## src/rtl/fb16_conv_sched.sv

```systemverilog
// Round-robin scheduler sharing one FB16_to_FD27 converter between NCH requesters.
// Grants a channel, starts the converter, waits for a rising ok (with watchdog) and returns the tagged result.
module fb16_conv_sched #(
    parameter int NCH = 4,
    parameter int CHW = 2,
    parameter int TMO = 63
) (
    input  logic              clk_i,
    input  logic              rst_i,
    input  logic [NCH-1:0]    req_i,
    input  logic [16*NCH-1:0] din_i,
    output logic [NCH-1:0]    ack_o,
    output logic              conv_st_o,
    output logic [15:0]       conv_fbi_o,
    input  logic              conv_ok_i,
    input  logic [26:0]       conv_fdo_i,
    output logic [26:0]       res_o,
    output logic [CHW-1:0]    res_ch_o,
    output logic              res_vld_o,
    output logic              err_o,
    output logic              busy_o
);

    typedef enum logic [1:0] {
        S_IDLE  = 2'd0,
        S_START = 2'd1,
        S_WAIT  = 2'd2,
        S_DONE  = 2'd3
    } state_e;

    localparam logic [7:0] TMO_LAST = 8'(TMO - 1);

    state_e         state_q, state_d;
    logic [CHW-1:0] ptr_q, ptr_d;
    logic [7:0]     timer_q, timer_d;
    logic           ok_q;
    logic [NCH-1:0] ack_q, ack_d;
    logic           conv_st_q, conv_st_d;
    logic [15:0]    conv_fbi_q, conv_fbi_d;
    logic [26:0]    res_q, res_d;
    logic [CHW-1:0] res_ch_q, res_ch_d;
    logic           res_vld_q, res_vld_d;
    logic           err_q, err_d;
    logic           busy_q, busy_d;

    logic           ok_rise_s;
    logic           grant_vld_s;
    logic [CHW-1:0] grant_idx_s;
    logic [CHW-1:0] cand_s;

    // A level-high ok from a previous conversion must not count; only a fresh rise does.
    assign ok_rise_s = conv_ok_i & ~ok_q;

    // Round-robin search: ptr+1, ptr+2, ... wrapping, with ptr itself checked last.
    always_comb begin
        grant_vld_s = 1'b0;
        grant_idx_s = ptr_q;
        cand_s      = ptr_q;
        for (int i = 1; i <= NCH; i++) begin
            cand_s = ptr_q + i[CHW-1:0];
            if (!grant_vld_s && req_i[cand_s]) begin
                grant_vld_s = 1'b1;
                grant_idx_s = cand_s;
            end else begin
                grant_vld_s = grant_vld_s;
            end
        end
    end

    // Next-state and registered-output logic of the scheduler FSM.
    always_comb begin
        state_d    = state_q;
        ptr_d      = ptr_q;
        timer_d    = timer_q;
        ack_d      = {NCH{1'b0}};
        conv_st_d  = 1'b0;
        conv_fbi_d = conv_fbi_q;
        res_d      = res_q;
        res_ch_d   = res_ch_q;
        res_vld_d  = 1'b0;
        err_d      = 1'b0;
        busy_d     = busy_q;
        case (state_q)
            S_IDLE: begin
                if (grant_vld_s) begin
                    ptr_d      = grant_idx_s;
                    conv_fbi_d = din_i[{grant_idx_s, 4'b0000} +: 16];
                    ack_d      = {{(NCH-1){1'b0}}, 1'b1} << grant_idx_s;
                    conv_st_d  = 1'b1;
                    busy_d     = 1'b1;
                    state_d    = S_START;
                end else begin
                    busy_d = 1'b0;
                end
            end
            S_START: begin
                timer_d = 8'd0;
                busy_d  = 1'b1;
                state_d = S_WAIT;
            end
            S_WAIT: begin
                busy_d = 1'b1;
                // A rise on the final cycle still wins over the timeout.
                if (ok_rise_s) begin
                    res_d     = conv_fdo_i;
                    res_ch_d  = ptr_q;
                    res_vld_d = 1'b1;
                    state_d   = S_DONE;
                end else if (timer_q == TMO_LAST) begin
                    err_d   = 1'b1;
                    busy_d  = 1'b0;
                    state_d = S_IDLE;
                end else begin
                    timer_d = timer_q + 8'd1;
                end
            end
            S_DONE: begin
                busy_d  = 1'b0;
                state_d = S_IDLE;
            end
            default: begin
                busy_d  = 1'b0;
                state_d = S_IDLE;
            end
        endcase
    end

    // State and output registers with synchronous reset.
    always_ff @(posedge clk_i) begin
        if (rst_i) begin
            state_q    <= S_IDLE;
            ptr_q      <= CHW'(NCH - 1);
            timer_q    <= 8'd0;
            ok_q       <= 1'b0;
            ack_q      <= {NCH{1'b0}};
            conv_st_q  <= 1'b0;
            conv_fbi_q <= 16'd0;
            res_q      <= 27'd0;
            res_ch_q   <= {CHW{1'b0}};
            res_vld_q  <= 1'b0;
            err_q      <= 1'b0;
            busy_q     <= 1'b0;
        end else begin
            state_q    <= state_d;
            ptr_q      <= ptr_d;
            timer_q    <= timer_d;
            ok_q       <= conv_ok_i;
            ack_q      <= ack_d;
            conv_st_q  <= conv_st_d;
            conv_fbi_q <= conv_fbi_d;
            res_q      <= res_d;
            res_ch_q   <= res_ch_d;
            res_vld_q  <= res_vld_d;
            err_q      <= err_d;
            busy_q     <= busy_d;
        end
    end

    assign ack_o      = ack_q;
    assign conv_st_o  = conv_st_q;
    assign conv_fbi_o = conv_fbi_q;
    assign res_o      = res_q;
    assign res_ch_o   = res_ch_q;
    assign res_vld_o  = res_vld_q;
    assign err_o      = err_q;
    assign busy_o     = busy_q;

endmodule

```

## config.mk

```make
export PLATFORM = asap7
export DESIGN_NAME = fb16_conv_sched
export DESIGN_NICKNAME = d
export VERILOG_FILES = /design/src/rtl/fb16_conv_sched.sv
export SDC_FILE = /design/constraint.sdc
export NUM_CORES = 1
export LEC_CHECK = 0
export BUFFER_PORTS_ARGS = -buffer_cell BUFx2_ASAP7_75t_R
export CORE_MARGIN = 2
export CORE_UTILIZATION = 46
export CORNER = WC
export DETAILED_ROUTE_END_ITERATION = 12
export PLACE_DENSITY = 0.9
export REMOVE_ABC_BUFFERS = 1
export SYNTH_ARGS = -nofsm -noshare
export SYNTH_HDL_FRONTEND = slang
export SYNTH_SLANG_ARGS = --single-unit
```

## constraint.sdc

```tcl
# times in ps, capacitances in fF
create_clock -name clk_i -period 400 [get_ports clk_i]
set_input_delay 80 -clock clk_i [delete_from_list [all_inputs] [get_ports clk_i]]
set_output_delay 80 -clock clk_i [all_outputs]
set_load 1 [all_outputs]
```

# Word level (Yosys, flattened, before mapping)
# Cells that the tools add are included.
dict set report op_classes {
  addsub 4
  multipliers 0
  div 0
  n_lt_le_gt_ge 4
  n_eq_ne 8
  n_shift 2
  mux 29
  bitwise_logic 5
  reduce_logical 16
}
# cell n
set ops {}
lappend ops {{64-bit by 7-bit indexed part select with 16-bit output} 1}
lappend ops {{8-bit two-way mux} 2}
lappend ops {{8-bit case mux with 2 select lines} 1}
lappend ops {{2-bit two-way mux} 7}
lappend ops {{1-bit two-way mux} 13}
lappend ops {{2-bit by 3-bit less-than comparator with 1-bit output (second input constant)} 4}
lappend ops {{8-bit by 1-bit adder with 8-bit output (second input constant)} 1}
lappend ops {{1-bit binary-select mux with 2-bit select} 4}
lappend ops {{8-bit by 6-bit equality test with 1-bit output (second input constant)} 1}
lappend ops {{2-bit case mux with 4 select lines} 1}
lappend ops {{2-bit inequality test (second input constant)} 3}
lappend ops {{2-bit AND reduction} 3}
lappend ops {{3-bit OR reduction} 2}
lappend ops {{2-bit adder (second input constant)} 2}
lappend ops {{2-bit equality test (second input constant)} 2}
lappend ops {{1-bit inverter} 4}
lappend ops {{1-bit case mux with 4 select lines} 1}
lappend ops {{2-bit OR reduction} 2}
lappend ops {{1-bit by 2-bit left shift with 4-bit output (first input constant)} 1}
lappend ops {{1-bit logical AND} 3}
lappend ops {{1-bit logical NOT} 3}
lappend ops {{3-bit inequality test (second input constant)} 1}
lappend ops {{3-bit AND reduction} 1}
lappend ops {{2-bit by 1-bit adder with 2-bit output (second input constant)} 1}
lappend ops {{4 further kinds} 4}
dict set report word_totals {
  ff_bits 66
  latchBits 0
  mem_bits_rw 0
  rom_bits 0
  inputBits 98
  out_inout_bits 53
  word_cells 80
  memories 0
}

# Longest topological paths before layout
# Gate-level depths: netlist of run 1.
dict set report logic_depth {
  word_depth 15
  ltp_mapped 7
  mapped_depth_nobuf 5
}

# Least setup slack after synthesis of run 1
# Ideal clock, no wire load.
dict set report synth_timing {
  kind {flip-flop to flip-flop}
  from {register timer_q[4]}
  to {register timer_q[3]}
  setup_ps 8.2
  t_arrival_ps 382.2
  setup_slack_ps 9.6
  path_stages_with_launch 7
  path_cell_list {DFFHQNx1 -> NOR3x1 -> AND5x2 -> AOI221x1 -> AO221x1 -> OA211x2 -> BUFx3}
}
dict set report synth_between {
  elab_chain_cells 3
}
# item line_no
set synth_rtl {}
lappend synth_rtl {{from (decl)} 35} ;# logic [7:0] timer_q, timer_d;
lappend synth_rtl {{from (signal assigned)} 146} ;# timer_q <= timer_d;
lappend synth_rtl {{8-bit by 6-bit equality test with 1-bit output} 109} ;# end else if (timer_q == TMO_LAST) begin
lappend synth_rtl {{2-bit inequality test (no source line)} n/a}
lappend synth_rtl {{3-bit AND reduction (no source line)} n/a}
# No other way between the ends.
# A chain may end at the register's enable or synchronous reset.

# Final worst setup path of run 1
dict set report layout_timing {
  from {register timer_q[1]}
  to {register timer_q[5]}
}
dict set report layout_between {
  elab_chain_cells 4
  elab_cells_between_ends 7
  classes_between {add/sub: 1; eq/ne: 2; mux: 3; reduce/logical: 1}
}
# item line_no
set layout_rtl {}
lappend layout_rtl {{8-bit by 1-bit adder with 8-bit output} 114} ;# timer_d = timer_q + 8'd1;
lappend layout_rtl {{8-bit two-way mux} 109}
lappend layout_rtl {{8-bit two-way mux} 104} ;# if (ok_rise_s) begin
lappend layout_rtl {{8-bit case mux with 2 select lines} 83} ;# case (state_q)
# Several ways; a longest one is shown, not always the timed one. The select of a mux whose other input is x is not followed.

==> metrics.csv, run 1 <==
metric,value,unit
seq_area_frac_synth,0.379,
reg2reg_from,timer_q[1],
power_density,7430,mW/mm²
coreArea,107,µm²
grt_usage,0.0706,
area_delta_synth_final,24.3,%
critPathBufInv,1,
m3_length,500,µm
dieWidth,14.5,µm
numCtsBuffers,9,
setup_viol,0,
start_kind,flip-flop,
wl_m4,263,µm
drtIter0Drc,110,
yosys-top-cells-area,"DFFHQNx1 38%, OA211x2 7.8%, AND3x1 7.2%",
p_total,469,µW
yosys.area.top_type,DFFHQNx1,
wl,1260,µm
worstPathRequired,491,ps
hold_start,conv_ok_i,
ys_warn_count,1,
clk_path_buf_depth,2,
final_max_slew_viol_count,0,
routabilityCongestion,0.566,
port_buffers,150,
wl_m2,451,µm
r2r_end,timer_q[5],
grt.overflow.total,0,
worstSkewPairLatency,97,ps
first_global_vias,3842,
r2r_setup_slack,5,ps
leakagePower,0.820,µW
synth_seq_cells,66,
cts_tree,built,
min_path_type,input port to flip-flop,
fin_util,0.590,
fin_worst_skew,10.4,ps
r2r_cells,5,
min_period,395,ps
via_per_inst,6.64,
drive_above_1_share,0.537,
cpMaxStageDelayCell,DFFHQNx1,
dieArea,210,µm²
outcome,completed,
drc,0,
grt_start_max_net_pins,40,
synth-async-reset-ratio,0,
pin_count,151,
diodes,0,
synth_area,50.8,µm²
row_count,38,
drtAntennaViolNets,0,
rsz0062_at_grt,yes,
tightest_slew,125,ps
clkTransAtPathRegs,57,ps
die_y,14.5,µm
h-tree-depth,3,
whs_path_depth,2,
instances_no_fill,614,
num-nets-final,631,
arrival,487,ps
crit_fanout,6,
path_class,flip-flop to flip-flop,
initial_core_util,0.475,
drv_cap,0,
path_cells,INVx1 > AND5x2 > AOI221x1 > AO221x1 > OA211x2,
syn_avg_cell_area,0.123,µm²
ys_types,34,
critPathCaptureType,flip-flop,
slowest_delay,104,ps
max_slew_margin,0.609,
hpwl,1030,µm
cts.sinks,66,
peakVddDrop,0.00334,V
fin_crit_sh,0.989,
post_dp_cell_area,60.4,µm²
syn_inst,412,
synth-main-ff-cell,DFFHQNx1,
placed_cells,594,
timing_hold_violations_final,0,
grt_first_pass_wirelength,1940,µm
vias,4075,
drt-pass1-iter-count,4,
holdPathEnd,res_vld_o,
netlist.area_leader.share,0.379,
cts.root.buffer_cell,BUFx2,
post_drt_wl_per_cell,2.06,µm
fin_setup_tns,0,ps
crit_family,compound AO/OA/AOI/OAI gates,
fmax,2530,MHz
design_area,63.1,µm²
where the power goes:
group	internal [µW]	switching [µW]
Clock	71.8	57.3
Combinational	81.9	69.3
Sequential	181	6.50
per-stage QoR:
stage / worst slack (ps) / hold WS (ps)
5_1_grt: -1.44 / 4.60
4_1_cts: 3.56 / 10.7
3_3_place_gp: 12.5 / 106
3_5_place_dp: -0.380 / 107
6_report: 4.58 / 14.2
2_1_floorplan: -77.2 / 75.1
layout by cell type, fill, tap and decap left out, types with 4 or more instances in the layout:
cell type,netlist,final
BUFx3,9,7
AND2x2,5,5
AO21x1,37,37
DFFHQNx1,66,66
AND3x1,42,42
OR3x1,4,4
BUFx2,48,170
AO221x1,6,6
OA211x2,34,34
INVx1,67,67
OA21x2,4,4
AO222x2,16,16
OR4x1,4,4
OR2x2,30,30
OAI21x1,5,5
NAND2x1,6,6
what timing repair did:
item	4_1_cts	5_1_grt
endpoints found under the hold margin	1	0
gates resized for setup	0	7
endpoints found under the setup margin	16	19
pin swaps	0	2
hold buffers	1	0
setup buffers	1	2
worst register-to-register path: cells and delay by family (launching register included):
family	cells	stage delay, ps
and+or+nand+nor	1	73
AOI/OAI and AO/OA	3	181
buffers and inverters	1	35
DFF	1	104
state kept, by name, summed over array words and instances (netlist names):
name,cells
conv_fbi_o,16
conv_st_o,1
res_o,27
timer_q,8
busy_o,1
ok_q,1
res_vld_o,1
res_ch_o,2
ptr_q,2
err_o,1
state_q,2
ack_o,4
worst max-delay path by stage:
| stage | from | endpoint | slack (ps) | depth (start not counted) |
|---|---|---|---|---|
| 6_report | timer_q[1] | timer_q[5] | 5 | 5 |
| 5_1_grt | ptr_q[1] | conv_fbi_o[0] | -1 | 7 |
| 4_1_cts | ptr_q[0] | conv_fbi_o[15] | 4 | 6 |
| 3_5_place_dp | ptr_q[1] | conv_fbi_o[0] | -0.4 | 6 |
| 3_3_place_gp | ptr_q[1] | conv_fbi_o[12] | 12 | 6 |
| 2_1_floorplan | state_q[1] | timer_q[1] | -77 | 5 |
cells in the mapped netlist (5+ instances only):
master,number
INVx1,67
DFFHQNx1,66
BUFx2,48
AND3x1,42
AO21x1,37
OA211x2,34
OR2x2,30
AO222x2,16
BUFx3,9
AO221x1,6
NAND2x1,6
AND2x2,5
OAI21x1,5
kinds of logic (layout without fill, tap and decap cells):
| group | Yosys count | in the layout | share of synthesized area |
|---|---|---|---|
| AND/OR/NAND/NOR | 105 | 105 | 0.196 |
| buffers and inverters | 129 | 255 | 0.157 |
| AO/OA/AOI/OAI | 112 | 112 | 0.268 |
| flip-flops | 66 | 66 | 0.379 |
area by class of cell:
type                    count  area, µm²
repair buffers            171       12.9
fillers                   517       43.8
clock inverters             3      0.262
flip-flops and latches     66       19.2
multi-input cells         217       23.6
inverters                  68       2.99
clock buffers              13       1.85
well taps                  76       2.22
per-layer routing:
metal | up-vias | GRT usage | part of all wire
M1 | 1634 | - | -
M7 | - | 0 | 0
M5 | 3 | 0.0172 | 0.035
M2 | 2033 | 0.141 | 0.36
M6 | 0 | 0 | 0.0024
M3 | 353 | 0.121 | 0.40
M4 | 52 | 0.0723 | 0.21
(Power assumes the default switching activity.)
==> inputs of run 2 (changes only) <==
Settings changed: PLACE_DENSITY 0.9 to 0.86.
==> run 2 against run 1 <==
Net effect: worst setup slack better by 7.2 ps; via count is 0.66% higher; global-route usage is 0.17 points lower; clock skew is 0.94 ps lower; routed wire length is 2.1% lower; total power is 0.17% higher; clock power is 3% higher; flip-flop and latch count stayed put; first-iteration DRC count is 16% lower; fmax is 1.9% higher; core utilization is 0.16 points higher.
==> metrics.csv, run 2 (same netlist as run 1, synthesis figures left out) <==
metric,value,unit
outcome,completed,
instances_no_fill,616,
fin_worst_skew,9.49,ps
h-tree-depth,3,
r2r_setup_slack,12,ps
drtIter0Drc,92,
m3_usage,0.111,
min_path_type,input port to flip-flop,
cts_tree,built,
cts.root.buffer_cell,BUFx2,
die_y,14.5,µm
drv_cap,0,
post_drt_wl_per_cell,2.01,µm
clkTransAtPathRegs,57,ps
slowest_delay,92,ps
grt_first_pass_wirelength,1900,µm
wl,1240,µm
drive_above_1_share,0.537,
setup_viol,0,
grt_usage,0.0689,
placed_cells,595,
hold-worst-slack,15.5,ps
endpoint,conv_fbi_o[0],
r2r_cells,7,
diodes,0,
cpMaxStageDelayCell,DFFHQNx1,
tightest_slew,124,ps
routabilityCongestion,0.539,
arrival,486,ps
min_period,388,ps
pin_count,151,
final_max_slew_viol_count,0,
leakagePower,0.816,µW
hpwl,1010,µm
grt_start_max_net_pins,32,
peakVddDrop,0.00284,V
fin_crit_sh,0.971,
gr-usage-m2,0.150,
globalRoutem4Util,0.0601,
via_per_inst,6.66,
clk_path_buf_depth,2,
cts.sinks,66,
drtAntennaViolNets,0,
largest_reg_flops,27,
worstSetupStartpoint,ptr_q[1],
drc,0,
max_slew_margin,0.612,
final_cell_mix,"173 x BUFx2, 67 x INVx1, 66 x DFFHQNx1",
power_density,7430,mW/mm²
coreArea,107,µm²
crit_fanout,9,
drt-pass1-iter-count,4,
post_dp_cell_area,60.5,µm²
nFillCells,524,
grt.busiest_layer,M2,
area_delta_synth_final,24.6,%
critPathCaptureType,flip-flop,
fin_ws,11.8,ps
dp_slack,4.90,ps
rsz0062_at_grt,no,
path_class,flip-flop to flip-flop,
path_cells,BUFx3 > OR3x1 > OA21x2 > BUFx2 > AND3x1 > AO21x1 > AO222x2,
start_kind,flip-flop,
timing_hold_violations_final,0,
layout_commonest_cell,BUFx2,
vias,4102,
reg2reg_from,ptr_q[1],
worstPathRequired,497,ps
design_area,63.3,µm²
grt.overflow.total,0,
ctsResizeCount,0,
num-nets-final,633,
first_global_vias,3820,
port_buffers,150,
row_count,38,
dieArea,210,µm²
dieWidth,14.5,µm
fmax,2580,MHz
worstSkewPairLatency,97,ps
initial_core_util,0.475,
r2r_end,conv_fbi_o[0],
numCtsBuffers,9,
## run 2: cell types whose count changed in the layout (fill, tap and decap cells not counted)
cell | before | now
BUFx2 | 170 | 173
AND2x4 | 2 | 4
AND2x6 | 2 | 0
AO22x1 | 0 | 1
AO22x2 | 1 | 0
BUFx12f | 1 | 0
BUFx3 | 7 | 6
BUFx4f | 1 | 0
BUFx6f | 2 | 3
CKINVDCx5p33 | 0 | 1
INVx3 | 2 | 1
INVx5 | 0 | 1
## run 2: power by group
group | internal (µW) | leakage (µW) | total [µW] | switching, µW
registers | 181 | 0.175 | 188 | 6.09
logic | 80.6 | 0.602 | 150 | 68.4
clock network | 70.6 | 0.0394 | 133 | 61.9
total | 333 | 0.816 | 470 | 136
## run 2: worst max-delay path: cells and delay by family, from the launching register on
kind / cells / cell delay (ps)
AO/OA/AOI/OAI: 3 / 132
buffers and inverters: 2 / 89
AND/OR/NAND/NOR: 2 / 75
flip-flops: 1 / 92
## run 2: layout make-up
type | count | area (µm²) | share of cell area
clock buffers | 12 | 1.74 | 0.0274
clock inverters | 4 | 0.612 | 0.00968
inverters | 68 | 2.99 | 0.0472
multi-input cells | 217 | 23.5 | 0.372
flip-flops and latches | 66 | 19.2 | 0.304
well taps | 76 | 2.22 | 0.0350
repair buffers | 173 | 12.9 | 0.204
## run 2: per-layer routing
metal	wire length, µm	vias to the layer above
M4	236	47
M1	-	1638
M3	465	345
M6	0	0
M5	57	0
M7	0	-
M2	478	2072
## run 2: worst min path at each step
stage,cells after the start,startpoint,to,slack (ps)
floorplan,1,rst_i,busy_o,75
global placement,1,ok_q,res_vld_o,106
detailed placement,1,ok_q,res_vld_o,108
CTS,2,conv_ok_i,res_vld_o,11
global route,2,conv_ok_i,res_vld_o,5
finish,2,conv_ok_i,res_vld_o,15
## run 2: what timing repair did
action                                  CTS  global route
endpoints found under the setup margin   13             4
hold endpoints to repair                  2             0
pin swaps                                 0             0
hold buffers                              1             0
setup buffers                             1             3
## run 2: metrics by stage
stage                     power, µW  setup TNS, ps  utilization
after CTS                       472              0        0.590
after global routing            485              0        0.592
after detailed placement        343              0        0.566
final                           470              0        0.592
after global placement          341              0        0.566
after floorplan                 294          -1737            -
==> inputs of run 3 (changes only) <==
==> constraint.sdc (replaced) <==
# times in ps, capacitances in fF
create_clock -name clk_i -period 400 [get_ports clk_i]
set_input_delay 40 -clock clk_i [delete_from_list [all_inputs] [get_ports clk_i]]
set_output_delay 40 -clock clk_i [all_outputs]
set_load 1 [all_outputs]
==> run 3 against run 2 <==
Net effect: clock power fell by 8%; clock skew fell by 0.91 ps; register-to-register slack worse by 4 ps; flip-flop and latch count unchanged; routed wire length up 0.73%; final cell count grew 0.81%; critical endpoint is now timer_q[6]; largest cell class unchanged.
==> metrics.csv, run 3 (same netlist as run 1, synthesis figures left out) <==
metric,value,unit
die_y,14.5,µm
reg2reg_from,timer_q[3],
leakagePower,0.821,µW
numCtsBuffers,9,
design_area,63.4,µm²
r2r_setup_slack,8,ps
outcome,completed,
layout_commonest_cell,BUFx2,
cts_tree,built,
critPathCaptureType,flip-flop,
fmax,2550,MHz
cts.root.buffer_cell,BUFx2,
wl,1250,µm
clk_path_buf_depth,2,
diodes,0,
fin_worst_skew,8.58,ps
max_slew_margin,0.611,
peakVddDrop,0.00517,V
post_drt_wl_per_cell,2.01,µm
hpwl,1000,µm
min_path_type,input port to flip-flop,
pin_count,151,
fin_crit_sh,0.980,
routabilityCongestion,0.552,
dieArea,210,µm²
port_buffers,150,
area_delta_synth_final,25.0,%
r2r_cells,5,
arrival,482,ps
placed_cells,594,
r2r_end,timer_q[6],
drv_cap,0,
fin_ws,8.03,ps
path_class,flip-flop to flip-flop,
post_dp_cell_area,60.4,µm²
initial_core_util,0.475,
instances_no_fill,621,
clkTransAtPathRegs,55,ps
grt_usage,0.0689,
worstPathRequired,490,ps
start_kind,flip-flop,
tightest_slew,124,ps
first_global_vias,3766,
grt_start_max_net_pins,38,
grt.overflow.total,0,
drc,0,
hold_start,din_i[38],
row_count,38,
whs_path_depth,3,
grt_first_pass_wirelength,1900,µm
h-tree-depth,3,
hold-worst-slack,6.76,ps
drtAntennaViolNets,0,
timing_hold_violations_final,0,
crit_fanout,6,
final_max_slew_viol_count,0,
drt-pass1-iter-count,4,
via_per_inst,6.66,
cts.sinks,66,
final_cell_mix,"179 x BUFx2, 67 x INVx1, 66 x DFFHQNx1",
drtIter0Drc,105,
holdPathEnd,conv_fbi_o[6],
dieWidth,14.5,µm
dp_slack,2.98,ps
min_period,392,ps
vias,4138,
coreArea,107,µm²
worstSkewPairLatency,94,ps
num-nets-final,639,
setup_viol,0,
p_total,461,µW
drive_above_1_share,0.541,
power_density,7270,mW/mm²
largest_reg_flops,27,
[run 3: final cells by class]
type                       instances  area (µm²)
fill                             496        43.5
multi-input combinational        217        23.5
sequential                        66        19.2
timing repair buffer             179        13.5
inverter                          68        2.99
tap                               76        2.22
clock buffer                      13        1.81
clock inverter                     2       0.146
[run 3: what timing repair did]
item / 4_1_cts / 5_1_grt
setup endpoints to repair: 7 / 4
hold endpoints to repair: 6 / 7
hold buffers: 3 / 7
gates resized for setup: 0 / 2
pin swaps: 0 / 0
setup buffers: 1 / 1
[run 3: where the power goes]
part	switching, µW	leakage [µW]	total (µW)	internal [µW]
Combinational	68.3	0.610	151	82.3
Clock	54.1	0.0356	123	68.6
Sequential	6.04	0.175	188	181
[run 3: worst max-delay path, cell delays in order (launching register included)]
cell,delay (ps)
DFFHQNx1,112
NOR3x1,26
AND5x2,76
AOI221x1,62
AO221x1,63
OA211x2,49
[run 3: worst max-delay path by stage]
stage / from / to / cells past startpoint
finish: timer_q[3] / timer_q[6] / 5
global route: timer_q[3] / timer_q[6] / 5
CTS: timer_q[3] / timer_q[6] / 5
detailed placement: ptr_q[1] / conv_fbi_o[11] / 6
global placement: ptr_q[1] / conv_fbi_o[3] / 6
floorplan: state_q[1] / timer_q[1] / 5
[run 3: metrics by stage]
| stage | util | TNS, ps |
|---|---|---|
| floorplan | - | -1737 |
| global placement | 0.565 | 0 |
| detailed placement | 0.565 | 0 |
| CTS | 0.586 | 0 |
| global route | 0.593 | -0.0517 |
| finish | 0.593 | 0 |
[run 3: metal layers]
layer  track usage  up-vias  wire (µm)
M1               -     1649          -
M2           0.153     2109        496
M3           0.107      327        462
M4          0.0631       53        231
M5          0.0216        0         56
M6               0        0          0
M7               0        -          0
